This run uses the IHP SG13G2 PDK with a modified .lib file. The gates' delay, capacitance and power values were changed, so the results differ from those of the original IHP SG13G2. The other PDK files (.lef, .gds, wire RC) are unchanged.

## src/rtl/instr_sequencer_pkg.sv

```systemverilog
// Shared definitions for the instruction sequencer: opcode constants, FSM state
// encoding and the cycle-counter sizing helper.
package instr_sequencer_pkg;

    localparam int unsigned OPCODE_W = 4;

    typedef enum logic [OPCODE_W-1:0] {
        OP_CLR   = 4'd0,
        OP_LOAD  = 4'd1,
        OP_LOADI = 4'd2,
        OP_ALU   = 4'd3,
        OP_REP   = 4'd4,
        OP_NOP   = 4'd5
    } opcode_e;

    typedef enum logic {
        S_IDLE = 1'b0,
        S_EXEC = 1'b1
    } state_e;

    // Width that holds (2^arg_w)*clr_cycles without wrapping.
    function automatic int unsigned cyc_cnt_w(input int unsigned arg_w, input int unsigned clr_cycles);
        return $clog2((2 ** arg_w) * clr_cycles + 1);
    endfunction

endpackage

```

## src/rtl/instr_sequencer_op_decode.sv

```systemverilog
// Combinational opcode/argument decode: strobe pattern, base length and
// illegal flag for one instruction.
module op_decode
    import instr_sequencer_pkg::*;
#(
    parameter int unsigned NUM_SRC    = 2,
    parameter int unsigned SEL_W      = 3,
    parameter int unsigned ARG_W      = 4,
    parameter int unsigned CLR_CYCLES = 2,
    parameter int unsigned CNT_W      = 6
) (
    input  logic [OPCODE_W-1:0] i_opcode,
    input  logic [ARG_W-1:0]    i_arg,
    output logic                o_clr,
    output logic [NUM_SRC-1:0]  o_en_reg,
    output logic                o_en_out,
    output logic                o_drv_load_sel,
    output logic                o_load_sel,
    output logic                o_drv_alu_sel,
    output logic [SEL_W-1:0]    o_alu_sel,
    output logic [CNT_W-1:0]    o_base_len,
    output logic                o_rep,
    output logic                o_illegal
);

    opcode_e w_op;
    logic    w_arg_in_range;

    assign w_op           = opcode_e'(i_opcode);
    assign w_arg_in_range = 32'(i_arg) < NUM_SRC;
    assign o_alu_sel      = i_arg[SEL_W-1:0];

    always_comb begin
        o_clr          = 1'b0;
        o_en_reg       = '0;
        o_en_out       = 1'b0;
        o_drv_load_sel = 1'b0;
        o_load_sel     = 1'b0;
        o_drv_alu_sel  = 1'b0;
        o_base_len     = CNT_W'(1);
        o_rep          = 1'b0;
        o_illegal      = 1'b0;
        case (w_op)
            OP_CLR: begin
                o_clr      = 1'b1;
                o_en_reg   = '1;
                o_en_out   = 1'b1;
                o_base_len = CNT_W'(CLR_CYCLES);
            end
            OP_LOAD, OP_LOADI: begin
                // Register index beyond the operand file is an illegal instruction.
                if (w_arg_in_range) begin
                    o_en_reg       = NUM_SRC'(1) << i_arg;
                    o_drv_load_sel = 1'b1;
                    o_load_sel     = (w_op == OP_LOADI);
                end else begin
                    o_illegal = 1'b1;
                end
            end
            OP_ALU: begin
                o_en_out      = 1'b1;
                o_drv_alu_sel = 1'b1;
            end
            OP_REP:  o_rep = 1'b1;
            OP_NOP:  ;
            default: o_illegal = 1'b1;
        endcase
    end

endmodule

```

## src/rtl/instr_sequencer.sv

```systemverilog
// Instruction sequencer: accepts one instruction at a time, expands it (with an
// optional repeat count) into registered datapath strobes.
module instr_sequencer
    import instr_sequencer_pkg::*;
#(
    parameter int unsigned NUM_SRC    = 2,
    parameter int unsigned SEL_W      = 3,
    parameter int unsigned ARG_W      = 4,
    parameter int unsigned CLR_CYCLES = 2
) (
    input  logic                      clk,
    input  logic                      reset,
    input  logic                      instr_valid,
    input  logic [OPCODE_W+ARG_W-1:0] instr_data,
    output logic                      instr_ready,
    output logic                      clr,
    output logic [NUM_SRC-1:0]        en_reg,
    output logic                      load_sel,
    output logic                      en_out,
    output logic [SEL_W-1:0]          alu_sel,
    output logic                      busy,
    output logic                      done,
    output logic                      illegal_op
);

    localparam int unsigned CNT_W = cyc_cnt_w(ARG_W, CLR_CYCLES);

    state_e               r_state,       w_state_nxt;
    logic                 r_rep_pending, w_rep_pending_nxt;
    logic [ARG_W-1:0]     r_rep_cnt,     w_rep_cnt_nxt;
    logic [CNT_W-1:0]     r_cyc_cnt,     w_cyc_cnt_nxt;
    logic                 r_pat_clr,     w_pat_clr_nxt;
    logic [NUM_SRC-1:0]   r_pat_en_reg,  w_pat_en_reg_nxt;
    logic                 r_pat_en_out,  w_pat_en_out_nxt;
    logic                 r_ready,       w_ready_nxt;
    logic                 r_clr,         w_clr_nxt;
    logic [NUM_SRC-1:0]   r_en_reg,      w_en_reg_nxt;
    logic                 r_en_out,      w_en_out_nxt;
    logic                 r_load_sel,    w_load_sel_nxt;
    logic [SEL_W-1:0]     r_alu_sel,     w_alu_sel_nxt;
    logic                 r_busy,        w_busy_nxt;
    logic                 r_done,        w_done_nxt;
    logic                 r_illegal,     w_illegal_nxt;

    logic [OPCODE_W-1:0]  w_opcode;
    logic [ARG_W-1:0]     w_arg;
    logic                 w_accept;
    logic                 w_dec_clr, w_dec_en_out, w_dec_drv_load_sel, w_dec_load_sel;
    logic                 w_dec_drv_alu_sel, w_dec_rep, w_dec_illegal;
    logic [NUM_SRC-1:0]   w_dec_en_reg;
    logic [SEL_W-1:0]     w_dec_alu_sel;
    logic [CNT_W-1:0]     w_dec_base_len;
    logic [CNT_W-1:0]     w_factor;
    logic [CNT_W-1:0]     w_len;

    assign w_opcode = instr_data[ARG_W +: OPCODE_W];
    assign w_arg    = instr_data[ARG_W-1:0];
    assign w_accept = instr_valid && r_ready;
    assign w_factor = r_rep_pending ? (CNT_W'(r_rep_cnt) + CNT_W'(1)) : CNT_W'(1);
    assign w_len    = w_factor * w_dec_base_len;

    op_decode #(
        .NUM_SRC    (NUM_SRC),
        .SEL_W      (SEL_W),
        .ARG_W      (ARG_W),
        .CLR_CYCLES (CLR_CYCLES),
        .CNT_W      (CNT_W)
    ) u_op_decode (
        .i_opcode       (w_opcode),
        .i_arg          (w_arg),
        .o_clr          (w_dec_clr),
        .o_en_reg       (w_dec_en_reg),
        .o_en_out       (w_dec_en_out),
        .o_drv_load_sel (w_dec_drv_load_sel),
        .o_load_sel     (w_dec_load_sel),
        .o_drv_alu_sel  (w_dec_drv_alu_sel),
        .o_alu_sel      (w_dec_alu_sel),
        .o_base_len     (w_dec_base_len),
        .o_rep          (w_dec_rep),
        .o_illegal      (w_dec_illegal)
    );

    // Next-state and next-output logic; r_cyc_cnt counts cycles remaining after the current one.
    always_comb begin
        w_state_nxt       = r_state;
        w_rep_pending_nxt = r_rep_pending;
        w_rep_cnt_nxt     = r_rep_cnt;
        w_cyc_cnt_nxt     = r_cyc_cnt;
        w_pat_clr_nxt     = r_pat_clr;
        w_pat_en_reg_nxt  = r_pat_en_reg;
        w_pat_en_out_nxt  = r_pat_en_out;
        w_ready_nxt       = 1'b1;
        w_clr_nxt         = 1'b0;
        w_en_reg_nxt      = '0;
        w_en_out_nxt      = 1'b0;
        w_load_sel_nxt    = r_load_sel;
        w_alu_sel_nxt     = r_alu_sel;
        w_busy_nxt        = 1'b0;
        w_done_nxt        = 1'b0;
        w_illegal_nxt     = 1'b0;
        if (w_accept) begin
            if (w_dec_illegal) begin
                w_state_nxt       = S_EXEC;
                w_rep_pending_nxt = 1'b0;
                w_cyc_cnt_nxt     = '0;
                w_pat_clr_nxt     = 1'b0;
                w_pat_en_reg_nxt  = '0;
                w_pat_en_out_nxt  = 1'b0;
                w_illegal_nxt     = 1'b1;
            end else if (w_dec_rep) begin
                w_state_nxt       = S_IDLE;
                w_rep_pending_nxt = 1'b1;
                w_rep_cnt_nxt     = w_arg;
            end else begin
                w_state_nxt       = S_EXEC;
                w_rep_pending_nxt = 1'b0;
                w_cyc_cnt_nxt     = w_len - CNT_W'(1);
                w_pat_clr_nxt     = w_dec_clr;
                w_pat_en_reg_nxt  = w_dec_en_reg;
                w_pat_en_out_nxt  = w_dec_en_out;
                w_clr_nxt         = w_dec_clr;
                w_en_reg_nxt      = w_dec_en_reg;
                w_en_out_nxt      = w_dec_en_out;
                if (w_dec_drv_load_sel) w_load_sel_nxt = w_dec_load_sel;
                if (w_dec_drv_alu_sel)  w_alu_sel_nxt  = w_dec_alu_sel;
                w_busy_nxt        = (w_len != CNT_W'(1));
                w_done_nxt        = !w_busy_nxt;
                w_ready_nxt       = w_done_nxt;
            end
        end else if (r_state == S_EXEC) begin
            if (r_cyc_cnt == '0) begin
                w_state_nxt = S_IDLE;
            end else begin
                w_cyc_cnt_nxt = r_cyc_cnt - CNT_W'(1);
                w_clr_nxt     = r_pat_clr;
                w_en_reg_nxt  = r_pat_en_reg;
                w_en_out_nxt  = r_pat_en_out;
                w_busy_nxt    = (w_cyc_cnt_nxt != '0);
                w_done_nxt    = !w_busy_nxt;
                w_ready_nxt   = w_done_nxt;
            end
        end
    end

    always_ff @(posedge clk) begin
        if (reset) begin
            r_state       <= S_IDLE;
            r_rep_pending <= 1'b0;
            r_rep_cnt     <= '0;
            r_cyc_cnt     <= '0;
            r_pat_clr     <= 1'b0;
            r_pat_en_reg  <= '0;
            r_pat_en_out  <= 1'b0;
            r_ready       <= 1'b0;
            r_clr         <= 1'b0;
            r_en_reg      <= '0;
            r_en_out      <= 1'b0;
            r_load_sel    <= 1'b0;
            r_alu_sel     <= '0;
            r_busy        <= 1'b0;
            r_done        <= 1'b0;
            r_illegal     <= 1'b0;
        end else begin
            r_state       <= w_state_nxt;
            r_rep_pending <= w_rep_pending_nxt;
            r_rep_cnt     <= w_rep_cnt_nxt;
            r_cyc_cnt     <= w_cyc_cnt_nxt;
            r_pat_clr     <= w_pat_clr_nxt;
            r_pat_en_reg  <= w_pat_en_reg_nxt;
            r_pat_en_out  <= w_pat_en_out_nxt;
            r_ready       <= w_ready_nxt;
            r_clr         <= w_clr_nxt;
            r_en_reg      <= w_en_reg_nxt;
            r_en_out      <= w_en_out_nxt;
            r_load_sel    <= w_load_sel_nxt;
            r_alu_sel     <= w_alu_sel_nxt;
            r_busy        <= w_busy_nxt;
            r_done        <= w_done_nxt;
            r_illegal     <= w_illegal_nxt;
        end
    end

    assign instr_ready = r_ready;
    assign clr         = r_clr;
    assign en_reg      = r_en_reg;
    assign en_out      = r_en_out;
    assign load_sel    = r_load_sel;
    assign alu_sel     = r_alu_sel;
    assign busy        = r_busy;
    assign done        = r_done;
    assign illegal_op  = r_illegal;

endmodule

```

## config.mk

```make
export PLATFORM = ihp-sg13g2
export DESIGN_NAME = instr_sequencer
export DESIGN_NICKNAME = d
export VERILOG_FILES = /design/src/rtl/instr_sequencer_pkg.sv /design/src/rtl/instr_sequencer_op_decode.sv /design/src/rtl/instr_sequencer.sv
export SDC_FILE = /design/constraint.sdc
export NUM_CORES = 1
export LEC_CHECK = 0
export ABC_AREA = 1
export BUFFER_PORTS_ARGS = -buffer_cell sg13g2_buf_2
export CAP_MARGIN = 15
export CORE_ASPECT_RATIO = 2
export CORE_UTILIZATION = 25
export CTS_CLUSTER_SIZE = 7
export DETAILED_ROUTE_END_ITERATION = 16
export LIB_FILES = /design/modified/sg13g2_stdcell_typ_1p20V_25C.lib
export SLEW_MARGIN = 20
export SYNTH_ARGS = -nofsm -noshare
export SYNTH_HDL_FRONTEND = slang
export SYNTH_SLANG_ARGS = --single-unit
```

## constraint.sdc

```tcl
create_clock -name clk -period 1.5 [get_ports clk]
set_input_delay 0.15 -clock clk [delete_from_list [all_inputs] [get_ports clk]]
set_output_delay 0.15 -clock clk [all_outputs]
set_load 0.05 [all_outputs]
```

## ihp-sg13g2_excerpts/config.mk

```make
# From ihp-sg13g2/config.mk (excerpt)
# The design's config.mk overrides what is set with ?=.
export DONT_USE_CELLS += \
sg13g2_lgcp_1 \
sg13g2_sighold \
sg13g2_slgcp_1 \
sg13g2_dfrbp_2
export IO_PLACER_V ?= Metal2
export IO_PLACER_H ?= Metal3
export MIN_ROUTING_LAYER    ?= Metal2
export MAX_ROUTING_LAYER    ?= Metal5
```

## ihp-sg13g2_excerpts/tech.lef

```lef
# From ihp-sg13g2/lef/sg13g2_tech.lef (excerpt)
LAYER Metal2
  TYPE ROUTING ;
  DIRECTION VERTICAL ;
  PITCH 0.48 ;
  WIDTH 0.20 ;
END Metal2
LAYER Metal3
  TYPE ROUTING ;
  DIRECTION HORIZONTAL ;
  PITCH 0.42 ;
  WIDTH 0.20 ;
END Metal3
LAYER Metal4
  TYPE ROUTING ;
  DIRECTION VERTICAL ;
  PITCH 0.48 ;
  WIDTH 0.20 ;
END Metal4
LAYER Metal5
  TYPE ROUTING ;
  DIRECTION HORIZONTAL ;
  PITCH 0.42 ;
  WIDTH 0.20 ;
END Metal5
# From ihp-sg13g2/lef/sg13g2_stdcell.lef (excerpt)
SITE CoreSite
  CLASS CORE ;
  SIZE 0.48 BY 3.78 ;
END CoreSite
```

## ihp-sg13g2_excerpts/setRC.tcl

```tcl
# From ihp-sg13g2/setRC.tcl (excerpt)
# kohm/um and pF/um, for estimates until the routed wires are extracted.
set_layer_rc -layer Metal2 -resistance 2.53519E-03 -capacitance 1.69121E-04
set_layer_rc -layer Metal3 -resistance 1.54329E-03 -capacitance 1.82832E-04
set_layer_rc -layer Metal4 -resistance 6.31424E-04 -capacitance 1.66454E-04
set_layer_rc -layer Metal5 -resistance 6.84051E-04 -capacitance 8.57431E-05
set_wire_rc -signal -resistance 2.07259E-03 -capacitance 1.73072E-04
set_wire_rc -clock -resistance 2.48603E-03 -capacitance 1.44812E-04
```

## ihp-sg13g2_excerpts/modified/cells.lib

```liberty
/* modified .lib (not the original values) */
/* Excerpt of the modified library that the flow read. Cells: for some kinds of gate, the type with
   the most total area after synthesis. Some cells of the worst setup path after layout are
   included. Some of that path's arcs have their delay table, with only the index points near the
   path's slews and loads. The other tables are samples, cut to their first index points. Everything
   else is left out. */
/* /design/modified/sg13g2_stdcell_typ_1p20V_25C.lib (modified) */
library (sg13g2_stdcell_typ_1p20V_25C) {
  delay_model : table_lookup;
  capacitive_load_unit (1,pf);
  leakage_power_unit : "1pW";
  time_unit : "1ns";
  voltage_unit : "1V";
  nom_voltage : 1.2;
  power_lut_template (POWER_7x7ds1) {
    variable_1 : input_transition_time;
    variable_2 : total_output_net_capacitance;
  }
  lu_table_template (TIMING_DELAY_7x7ds1) {
    variable_1 : input_net_transition;
    variable_2 : total_output_net_capacitance;
  }
  power_lut_template (passive_POWER_7x1ds1) {
    variable_1 : input_transition_time;
  }
  cell (sg13g2_a21oi_1) {
    area : 9.072;
    cell_leakage_power : 141.951;
    pin (Y) {
      direction : "output";
      function : "!((A1*A2)+B1)";
      timing () {
        related_pin : "A1";
        timing_sense : negative_unate;
        timing_type : combinational;
        cell_rise (TIMING_DELAY_7x7ds1) {
          index_1 ("0.0186, 0.0966");
          index_2 ("0.001, 0.0234");
          values ( \
            "0.0342444, 0.130453", \
            "0.0530329, 0.154148" \
          );
        }
      }
    }
    pin (A1) {
      direction : "input";
      capacitance : 0.00409893;
      rise_capacitance : 0.00406085;
      fall_capacitance : 0.00413701;
    }
    pin (A2) {
      direction : "input";
      capacitance : 0.00414731;
      rise_capacitance : 0.00421032;
      fall_capacitance : 0.0040843;
    }
    pin (B1) {
      direction : "input";
      capacitance : 0.00391447;
      rise_capacitance : 0.00401037;
      fall_capacitance : 0.00381859;
    }
  }
  cell (sg13g2_buf_1) {
    area : 7.2576;
    cell_leakage_power : 169.888;
    pin (X) {
      direction : "output";
      function : "A";
      timing () {
        related_pin : "A";
        timing_sense : positive_unate;
        timing_type : combinational;
        cell_rise (TIMING_DELAY_7x7ds1) {
          index_1 ("0.0186, 0.0966");
          index_2 ("0.0234, 0.039");
          values ( \
            "0.0749548, 0.103279", \
            "0.0969982, 0.125369" \
          );
        }
      }
    }
    pin (A) {
      direction : "input";
      capacitance : 0.00298767;
      rise_capacitance : 0.0030264;
      fall_capacitance : 0.00294895;
    }
  }
  cell (sg13g2_dfrbpq_1) {
    area : 48.9888;
    cell_leakage_power : 479.885;
    pin (Q) {
      direction : "output";
      function : "IQ";
      timing () {
        related_pin : "CLK";
        timing_sense : non_unate;
        timing_type : rising_edge;
        cell_fall (TIMING_DELAY_7x7ds1) {
          index_1 ("0.0186, 0.0966");
          index_2 ("0.001, 0.0234");
          values ( \
            "0.143485, 0.19448", \
            "0.178461, 0.229573" \
          );
        }
      }
    }
    pin (CLK) {
      direction : "input";
      capacitance : 0.00360058;
      rise_capacitance : 0.00386016;
      fall_capacitance : 0.00329775;
      internal_power () {
        rise_power (passive_POWER_7x1ds1) {
          index_1 ("0.0186, 0.0966");
          values ( \
            "0.0130352, 0.0125794" \
          );
        }
      }
    }
    pin (D) {
      direction : "input";
      capacitance : 0.00184551;
      rise_capacitance : 0.00183239;
      fall_capacitance : 0.00185864;
    }
    pin (RESET_B) {
      direction : "input";
      capacitance : 0.00661266;
      rise_capacitance : 0.00662557;
      fall_capacitance : 0.00660189;
    }
    ff (IQ,IQN) {
      clear : "RESET_B'";
      clocked_on : "CLK";
      next_state : "D";
    }
  }
  cell (sg13g2_inv_1) {
    area : 5.4432;
    cell_leakage_power : 51.0326;
    pin (Y) {
      direction : "output";
      function : "!(A)";
      timing () {
        related_pin : "A";
        timing_sense : negative_unate;
        timing_type : combinational;
        cell_fall (TIMING_DELAY_7x7ds1) {
          index_1 ("0.0186, 0.0966");
          index_2 ("0.001, 0.0234");
          values ( \
            "0.0119303, 0.0432889", \
            "0.0238105, 0.07071" \
          );
        }
      }
      internal_power () {
        related_pin : "A";
        rise_power (POWER_7x7ds1) {
          index_1 ("0.0186, 0.0966");
          index_2 ("0.001, 0.0234");
          values ( \
            "0.00177649, 0.00228446", \
            "0.00177597, 0.00200169" \
          );
        }
      }
    }
    pin (A) {
      direction : "input";
      capacitance : 0.00324022;
      rise_capacitance : 0.0032987;
      fall_capacitance : 0.00318175;
    }
  }
  cell (sg13g2_nand2_1) {
    area : 7.2576;
    cell_leakage_power : 73.9335;
    pin (Y) {
      direction : "output";
      function : "!(A*B)";
      timing () {
        related_pin : "A";
        timing_sense : negative_unate;
        timing_type : combinational;
        cell_rise (TIMING_DELAY_7x7ds1) {
          index_1 ("0.0186, 0.0966");
          index_2 ("0.001, 0.0234");
          values ( \
            "0.0247626, 0.0946777", \
            "0.0476391, 0.141169" \
          );
        }
      }
    }
    pin (A) {
      direction : "input";
      capacitance : 0.00271277;
      rise_capacitance : 0.00275198;
      fall_capacitance : 0.00267357;
    }
    pin (B) {
      direction : "input";
      capacitance : 0.00279943;
      rise_capacitance : 0.00291027;
      fall_capacitance : 0.00268859;
    }
  }
  cell (sg13g2_nor2_1) {
    area : 7.2576;
    cell_leakage_power : 92.8743;
    pin (Y) {
      direction : "output";
      function : "!(A+B)";
      internal_power () {
        related_pin : "B";
        rise_power (POWER_7x7ds1) {
          index_1 ("0.0186, 0.0966");
          index_2 ("0.001, 0.0234");
          values ( \
            "0.00201821, 0.00239569", \
            "0.00194284, 0.00216684" \
          );
        }
      }
    }
    pin (A) {
      direction : "input";
      capacitance : 0.00291905;
      rise_capacitance : 0.00289169;
      fall_capacitance : 0.00294641;
    }
    pin (B) {
      direction : "input";
      capacitance : 0.0028023;
      rise_capacitance : 0.00287306;
      fall_capacitance : 0.00273153;
    }
  }
  cell (sg13g2_nor2_2) {
    area : 10.8864;
    pin (Y) {
      direction : "output";
      function : "!(A+B)";
      timing () {
        related_pin : "A";
        timing_sense : negative_unate;
        timing_type : combinational;
        cell_rise (TIMING_DELAY_7x7ds1) {
          index_1 ("0.0186, 0.0966");
          index_2 ("0.001, 0.0234");
          values ( \
            "0.0236368, 0.0637218", \
            "0.0376369, 0.0821388" \
          );
        }
      }
    }
    pin (A) {
      direction : "input";
      capacitance : 0.00557119;
      rise_capacitance : 0.0055273;
      fall_capacitance : 0.00561508;
    }
    pin (B) {
      direction : "input";
      capacitance : 0.00538015;
      rise_capacitance : 0.00552108;
      fall_capacitance : 0.00523921;
    }
  }
  cell (sg13g2_nor2b_1) {
    area : 9.072;
    pin (Y) {
      direction : "output";
      function : "!(A+!B_N)";
      timing () {
        related_pin : "B_N";
        timing_sense : positive_unate;
        timing_type : combinational;
        cell_fall (TIMING_DELAY_7x7ds1) {
          index_1 ("0.0186, 0.0966");
          index_2 ("0.001, 0.0234");
          values ( \
            "0.0353572, 0.0677514", \
            "0.0553943, 0.088497" \
          );
        }
      }
    }
    pin (A) {
      direction : "input";
      capacitance : 0.00280654;
      rise_capacitance : 0.00287748;
      fall_capacitance : 0.0027356;
    }
    pin (B_N) {
      direction : "input";
      capacitance : 0.00217529;
      rise_capacitance : 0.00220428;
      fall_capacitance : 0.00214631;
    }
  }
  cell (sg13g2_o21ai_1) {
    area : 9.072;
    cell_leakage_power : 124.107;
    pin (Y) {
      direction : "output";
      function : "!((A1+A2)*B1)";
      timing () {
        related_pin : "A1";
        timing_sense : negative_unate;
        timing_type : combinational;
        cell_rise (TIMING_DELAY_7x7ds1) {
          index_1 ("0.0186, 0.0966, 0.174");
          index_2 ("0.001, 0.0234, 0.039");
          values ( \
            "0.0481259, 0.161011, 0.238308", \
            "0.0686508, 0.184343, 0.261844", \
            "0.0819965, 0.204311, 0.282095" \
          );
        }
      }
    }
    pin (A1) {
      direction : "input";
      capacitance : 0.00407958;
      rise_capacitance : 0.00419166;
      fall_capacitance : 0.00396749;
    }
    pin (A2) {
      direction : "input";
      capacitance : 0.00404213;
      rise_capacitance : 0.00426832;
      fall_capacitance : 0.00381593;
    }
    pin (B1) {
      direction : "input";
      capacitance : 0.00388365;
      rise_capacitance : 0.00399254;
      fall_capacitance : 0.00377476;
    }
  }
  cell (sg13g2_tiehi) {
    area : 7.2576;
    cell_leakage_power : 76.6473;
    pin (L_HI) {
      direction : "output";
      function : "1";
    }
  }
  cell (sg13g2_xnor2_1) {
    area : 14.5152;
    cell_leakage_power : 223.982;
    pin (Y) {
      direction : "output";
      function : "!(A^B)";
      timing () {
        related_pin : "A";
        timing_sense : non_unate;
        timing_type : combinational;
        cell_rise (TIMING_DELAY_7x7ds1) {
          index_1 ("0.0186, 0.0966, 0.174");
          index_2 ("0.001, 0.0234, 0.039");
          values ( \
            "0.042429, 0.145404, 0.215551", \
            "0.0639115, 0.170495, 0.240926", \
            "0.0772568, 0.192166, 0.263206" \
          );
        }
      }
    }
    pin (A) {
      direction : "input";
      capacitance : 0.00635262;
      rise_capacitance : 0.00639013;
      fall_capacitance : 0.00631512;
    }
    pin (B) {
      direction : "input";
      capacitance : 0.00574979;
      rise_capacitance : 0.00577386;
      fall_capacitance : 0.00572572;
    }
  }
}
```

(results with the modified .lib)
# ---- Yosys cells after proc, flatten, opt, wreduce, memory -nomap -nowiden
# Cells that the tools add are included.
dict set report word_totals {
  word_cells 113
  inputBits 11
  out_inout_bits 12
  reg_bits 28
}
dict set report op_classes {
  n_mul 1
  reduce_logical 16
  bitwise 3
  mux 63
  magnitude_cmp 1
  shift 1
  add_sub_neg 3
  n_eq_ne 9
}
# cell count
set ops {}
lappend ops {{$mux W1} 46}
lappend ops {{$mux W6} 5}
lappend ops {{$mux W2} 9}
lappend ops {{$sub A6 B1 Y6 const B} 2}
lappend ops {{$eq A4 B2 Y1 const B} 2}
lappend ops {{$eq A4 B3 Y1 const B} 2}
lappend ops {{$reduce_and A4 Y1} 2}
lappend ops {{$logic_not A6 Y1} 1}
lappend ops {{$mul A5 B6 Y6} 1}
lappend ops {{$ne A6 B1 Y1 const B} 1}
lappend ops {{$reduce_and A3 Y1} 2}
lappend ops {{$reduce_bool A6 Y1} 1}
lappend ops {{$reduce_or A2 Y1} 3}
lappend ops {{$add A4 B1 Y5 const B} 1}
lappend ops {{$mux W5} 1}
lappend ops {{$eq A4 B1 Y1 const B} 1}
lappend ops {{$logic_not A4 Y1} 1}
lappend ops {{$lt A4 B2 Y1 const B} 1}
lappend ops {{$ne A2 B2 Y1 const B} 2}
lappend ops {{$pmux W2 S2} 1}
lappend ops {{$reduce_or A4 Y1} 1}
lappend ops {{$shl A1 B4 Y2 const A} 1}
lappend ops {{$ne A3 B3 Y1 const B} 1}
lappend ops {{$not A1 Y1} 3}
lappend ops {{other kinds (5)} 6}

# ---- Longest topological paths before layout
dict set report depth {
  depth_word 8
  mapped_depth 14
  ltp_nobuf 14
}

# ---- Hierarchy
# From an unflattened synthesis, not the netlist that was laid out.
dict set report hier_totals {
  cells_unflattened 364
  area_unflattened_um2 4245.5
}
# mod cells_per_inst area_each_um2 instances seq_area_each_um2
set modules_own_cells {}
lappend modules_own_cells {instr_sequencer 325 3938.8 1 1371.7}
lappend modules_own_cells {op_decode 39 306.6 1 0.0}

# ---- Least setup slack after synthesis
# Ideal clock, no wire load.
dict set report synth_path {
  kind {register to register}
  start {reg r_ready, in the netlist instr_ready}
  end {reg r_busy, in the netlist busy}
  path_buffers 1
  setup_ns 0.109
  path_stages_with_launch 9
  required_ns 1.391
  slack_ns 0.637
  synth_period_minus_slack_ns 0.863
  arrival_ns 0.754
  path_cell_list {dfrbpq_1 -> nand2_1 -> buf_2 -> nor2_1 -> inv_1 -> nor2_1 -> nor2b_1 -> nor2_1 -> nor2_1}
}
dict set report synth_between {
  elab_chain_cells 2
}
# item line_no
set synth_lines {}
lappend synth_lines {{start: declaration} instr_sequencer.sv:35} ;# logic r_ready, w_ready_nxt;
lappend synth_lines {{start signal: assignment} instr_sequencer.sv:171} ;# r_ready <= w_ready_nxt;
lappend synth_lines {{$logic_and A1 B1 Y1} instr_sequencer.sv:58} ;# assign w_accept = instr_valid && r_ready;
lappend synth_lines {{$mux W1} instr_sequencer.sv:101} ;# if (w_accept) begin
lappend synth_lines {{end signal: assignment} instr_sequencer.sv:177} ;# r_busy <= w_busy_nxt;
lappend synth_lines {{end: declaration} instr_sequencer.sv:41} ;# logic r_busy, w_busy_nxt;
# No other way between the ends.
# A chain may end at the register's enable or synchronous reset.

# ---- Final worst setup path
dict set report layout_path {
  start {reg r_cyc_cnt[0]}
  end {reg r_cyc_cnt[3]}
}
dict set report layout_between {
  elab_chain_cells 4
  elab_cells_between_ends 7
  classes_between {add/sub (1); eq/ne (1); mux (3); reduce/logical (2)}
}
# item line_no
set layout_lines {}
lappend layout_lines {{start: declaration} instr_sequencer.sv:31} ;# logic [CNT_W-1:0] r_cyc_cnt, w_cyc_cnt_nxt;
lappend layout_lines {{start signal: assignment} instr_sequencer.sv:167} ;# r_cyc_cnt <= w_cyc_cnt_nxt;
lappend layout_lines {{$sub A6 B1 Y6} instr_sequencer.sv:134} ;# w_cyc_cnt_nxt = r_cyc_cnt - CNT_W'(1);
lappend layout_lines {{$mux W6} instr_sequencer.sv:131} ;# if (r_cyc_cnt == '0) begin
lappend layout_lines {{$mux W6} instr_sequencer.sv:130} ;# end else if (r_state == S_EXEC) begin
lappend layout_lines {{$mux W6} instr_sequencer.sv:101}
# Several ways; a longest one is shown, not always the timed one. The select of a mux whose other input is x is not followed.

# ---- Cells and area after synthesis, for the excerpt's cell types
# lib_cell count total_area_um2
set synth_cell_usage {}
lappend synth_cell_usage {dfrbpq_1 28 1371.7}
lappend synth_cell_usage {nor2_1 74 537.1}
lappend synth_cell_usage {inv_1 42 228.6}
lappend synth_cell_usage {a21oi_1 16 145.2}
lappend synth_cell_usage {nor2b_1 14 127.0}
lappend synth_cell_usage {nor2_2 5 54.4}
lappend synth_cell_usage {xnor2_1 3 43.5}
lappend synth_cell_usage {o21ai_1 3 27.2}
lappend synth_cell_usage {buf_1 2 14.5}
lappend synth_cell_usage {nand2_1 2 14.5}
lappend synth_cell_usage {tiehi 1 7.3}
lappend synth_cell_usage {{types not in the excerpt (11)} 44 437.2}
lappend synth_cell_usage {{all cells} 234 3008.2}

# ---- Slew, load and delay along the final worst setup path
# With extracted wires. A load is pins plus wire; the timer also models wire resistance, so a delay can differ from the table's value at that load.
dict set report layout_launch {
  kind {register to register}
  launch_clock_arrival_ns 0.0958
}
# lib_cell arc edge_in_out wire_delay_in_ns input_transition_ns fanout output_load_pF arc_delay_ns t_out_ns
set layout_arcs {}
lappend layout_arcs {dfrbpq_1 {CLK to Q} {rise to fall} 0.0000 0.0212 5 0.0183 0.1839 0.2797}
lappend layout_arcs {nor2_1 {A to Y} {fall to rise} 0.0002 0.0595 2 0.0067 0.0531 0.3330}
lappend layout_arcs {inv_1 {A to Y} {rise to fall} 0.0000 0.0449 2 0.0114 0.0329 0.3659}
lappend layout_arcs {nor2_2 {A to Y} {fall to rise} 0.0001 0.0270 3 0.0185 0.0567 0.4227}
lappend layout_arcs {inv_1 {A to Y} {rise to fall} 0.0002 0.0545 2 0.0106 0.0338 0.4567}
lappend layout_arcs {nor3_1 {C to Y} {fall to rise} 0.0001 0.0266 2 0.0089 0.0770 0.5338}
lappend layout_arcs {inv_1 {A to Y} {rise to fall} 0.0001 0.0864 1 0.0052 0.0306 0.5645}
lappend layout_arcs {a21oi_1 {A1 to Y} {fall to rise} 0.0000 0.0203 1 0.0051 0.0522 0.6167}
lappend layout_arcs {nor2_1 {B to Y} {rise to fall} 0.0000 0.0501 3 0.0166 0.0440 0.6607}
lappend layout_arcs {inv_2 {A to Y} {fall to rise} 0.0001 0.0503 4 0.0157 0.0294 0.6903}
lappend layout_arcs {buf_1 {A to X} {rise to rise} 0.0001 0.0259 7 0.0302 0.0890 0.7794}
lappend layout_arcs {a21oi_1 {A1 to Y} {rise to fall} 0.0006 0.0836 1 0.0035 0.0552 0.8351}
lappend layout_arcs {nor2b_1 {B_N to Y} {fall to fall} 0.0000 0.0375 1 0.0024 0.0422 0.8774}
dict set report layout_path_end {
  arrival_ns 0.8774
  required_ns 1.4926
  slack_ns 0.6152
}

(results with the modified .lib)
==> impl_metrics.env <==
export IMPL_outcome="finished, final reports clean"
export IMPL_rsz0062_at_grt="no"
export IMPL_port_buffers=22
export IMPL_holdWs_ns=0.168
export IMPL_std_cell_rows=40
export IMPL_period_minus_slack_ns=0.885
export IMPL_cts_resized_gates=0
export IMPL_coreArea_um2=11700
export IMPL_final_cell_count_no_fill=291
export IMPL_timing_rr_end="r_cyc_cnt[3]$_SDFFE_PP0P_"
export IMPL_required_ns=1.49
export IMPL_yosysWarnings=1
export IMPL_ff2ff_path_depth=12
export IMPL_grt_pass1_wl_um=8770
export IMPL_r2r_start="r_cyc_cnt[0]$_SDFFE_PP0P_"
export IMPL_p_leak_nw=670
export IMPL_dp_cells=286
export IMPL_crit_arrival_ns=0.88
export IMPL_irDropWorstVdd_mv=3.76
export IMPL_fin_skew_ns=0.00180
export IMPL_pwr_density_cell_nw_per_um2=545
export IMPL_max_freq_ghz=1.13
export IMPL_fin_tns_setup_ns=0
export IMPL_syn_inst=234
export IMPL_critPathMaxFanout=7
export IMPL_slowest_delay_ns=0.18
export IMPL_antenna_cells=0
export IMPL_cts_hold_fix_buffers=0
export IMPL_top_register="r_cyc_cnt"
export IMPL_worstPathCellList="nor2_1 -> inv_1 -> nor2_2 -> inv_1 -> nor3_1 -> inv_1 -> a21oi_1 -> nor2_1 -> inv_2 -> buf_1 -> a21oi_1 -> nor2b_1"
export IMPL_period_share_pct=59.0
export IMPL_cp_common_cell="inv_1"
export IMPL_cts_buffer_depth=2
export IMPL_hp_start="reset"
export IMPL_crit_type="reg -> reg"
export IMPL_min_to="r_rep_cnt[3]$_SDFFE_PP0P_"
export IMPL_drv_fanout=0
export IMPL_grt_pass1_vias=1443
export IMPL_critPathSlowestCell="dfrbpq_1"
export IMPL_hold_viol=0
export IMPL_nNetsFinal=304
export IMPL_grt_use_total_pct=3.73
export IMPL_synth_ff_latch_count=28
export IMPL_cts_made_buffers=5
export IMPL_routedWlPerCell_um=18.0
export IMPL_die_x_um=113
export IMPL_place_gp_congestion=0.499
export IMPL_clkLatencyLatePin_ns=0.10
export IMPL_cts_post_setup_buffers_inserted=0
export IMPL_grt_max_degree=9
export IMPL_vias=1443
export IMPL_min_delay_path_class="in -> reg"
export IMPL_taps=0
export IMPL_dpl_hpwl_um=4420
export IMPL_power_mw=1.93
export IMPL_path_clk_slew_ns=0.02
export IMPL_worst_pin_slew_ns=0.164
export IMPL_ant_nets=0
export IMPL_cts_sinks=28
export IMPL_vias_per_cell=4.96
export IMPL_synth_distinct_cells=22
export IMPL_area_growth_pct=17.7
export IMPL_ios=23
export IMPL_fin_area_um2=3540
export IMPL_ff2ff_setup_slack_ns=0.62
export IMPL_drv_slew=0
export IMPL_largest_reg_flops=6
export IMPL_tritoncts="done"
export IMPL_drv_cap=0
export IMPL_ctsRootBufferMaster="buf_8"
export IMPL_ys_seq_area_share_pct=45.6
export IMPL_cts_htree_levels=2
export IMPL_placed_area_um2=3420
export IMPL_setup_violations=0
export IMPL_drcViolationCount=0
export IMPL_syn_area_um2=3010
export IMPL_hold_path_depth=2
export IMPL_die_area_um2=21400
export IMPL_drt_iter0_markers=41
export IMPL_syn_avg_cell_area_um2=12.9
export IMPL_layout_drive_gt1_share_pct=14.4
export IMPL_start_kind="register"
export IMPL_die_h_um=190
export IMPL_grt_overflow_total=0
export IMPL_relSlewSlack_pct=93.4
export IMPL_initial_utilization_pct=25.7
export IMPL_cp_end_kind="register"
export IMPL_first_pass_iters=4
export IMPL_antenna_found_initial=0
export IMPL_wl_um=5250
[layer usage]
metal	track usage, %	routed length (µm)	vias to the layer above	part of all wire (%)
Metal1	-	-	829	-
Metal2	10.9	3240	586	62
Metal3	4.60	1810	28	35
Metal4	0.130	194	0	3.7
Metal5	0	0	-	0
[worst max-delay path, delay by kind of cell (launching register included)]
kind / cells / cell delay, ns
AND/OR/NAND/NOR: 5 / 0.27
AO/OA/AOI/OAI: 2 / 0.11
flip-flops: 1 / 0.18
buffers and inverters: 5 / 0.21
[cells in the mapped netlist]
master | instances | area, µm²
a22oi_1 | 1 | 10.8
nand2_1 | 2 | 14.5
nor3_1 | 28 | 254
tiehi | 1 | 7.26
inv_1 | 42 | 229
nand3b_1 | 1 | 12.7
buf_1 | 2 | 14.5
nand3_1 | 1 | 9.07
nor4_1 | 2 | 21.8
xnor2_1 | 3 | 43.5
inv_2 | 2 | 14.5
nor2b_1 | 14 | 127
nor3_2 | 2 | 32.7
a21oi_1 | 16 | 145
nor2_1 | 74 | 537
inv_4 | 1 | 10.9
o21ai_1 | 3 | 27.2
nand2_2 | 1 | 10.9
nor2b_2 | 4 | 50.8
buf_2 | 1 | 9.07
nor2_2 | 5 | 54.4
dfrbpq_1 | 28 | 1370
[cell families (layout without fill, tap and decap cells)]
| kind of cell | after synthesis | in the layout | share of synthesized area [%] |
|---|---|---|---|
| AND/OR/NAND/NOR | 134 | 134 | 37.4 |
| buffers and inverters | 48 | 78 | 9.23 |
| flip-flops | 28 | 28 | 45.6 |
| AO/OA/AOI/OAI | 20 | 20 | 6.09 |
| XOR/XNOR | 3 | 3 | 1.45 |
| other | 1 | 28 | 0.241 |
[worst max-delay path by stage]
| stage | slack [ns] | start | cells past startpoint | end |
|---|---|---|---|---|
| after floorplan | 0.64 | instr_ready$_SDFF_PP0_ | 8 | busy$_SDFF_PP0_ |
| after global placement | 0.60 | instr_valid | 11 | en_reg[1]$_SDFF_PP0_ |
| after detailed placement | 0.59 | instr_valid | 11 | en_reg[0]$_SDFF_PP0_ |
| after CTS | 0.59 | instr_ready$_SDFF_PP0_ | 10 | en_reg[1]$_SDFF_PP0_ |
| after global routing | 0.49 | instr_ready$_SDFF_PP0_ | 7 | r_cyc_cnt[0]$_SDFFE_PP0P_ |
| final | 0.62 | r_cyc_cnt[0]$_SDFFE_PP0P_ | 12 | r_cyc_cnt[3]$_SDFFE_PP0P_ |
[cell usage in the layout (no fill, tap or decap), drive strengths merged]
cell | synthesis | layout
nor2 | 79 | 79
inv | 45 | 45
buf | 3 | 33
nor3 | 30 | 30
dfrbpq | 28 | 28
tiehi | 1 | 28
nor2b | 18 | 18
a21oi | 16 | 16
xnor2 | 3 | 3
o21ai | 3 | 3
nand2 | 3 | 3
nor4 | 2 | 2
nand3b | 1 | 1
nand3 | 1 | 1
a22oi | 1 | 1
[power by group]
group | internal (mW) | switching [mW] | total (mW)
registers | 1.25 | 0.0121 | 1.26
logic | 0.0766 | 0.136 | 0.212
clock network | 0.255 | 0.203 | 0.459
[final cells by class]
cell class	count	area (µm²)
Inverter	45	254
Sequential cell	28	1370
Fill cell	828	8140
Multi-Input combinational cell	157	1350
Clock buffer	5	118
Tie cell	28	203
Timing Repair Buffer	28	243
[stage by stage]
step	setup WS (ns)	util [%]
after floorplan	0.637	-
after CTS	0.585	30.3
after detailed placement	0.591	29.3
final	0.615	30.3
after global placement	0.595	29.3
after global routing	0.489	30.3
Power figures use the tool's default switching activity.
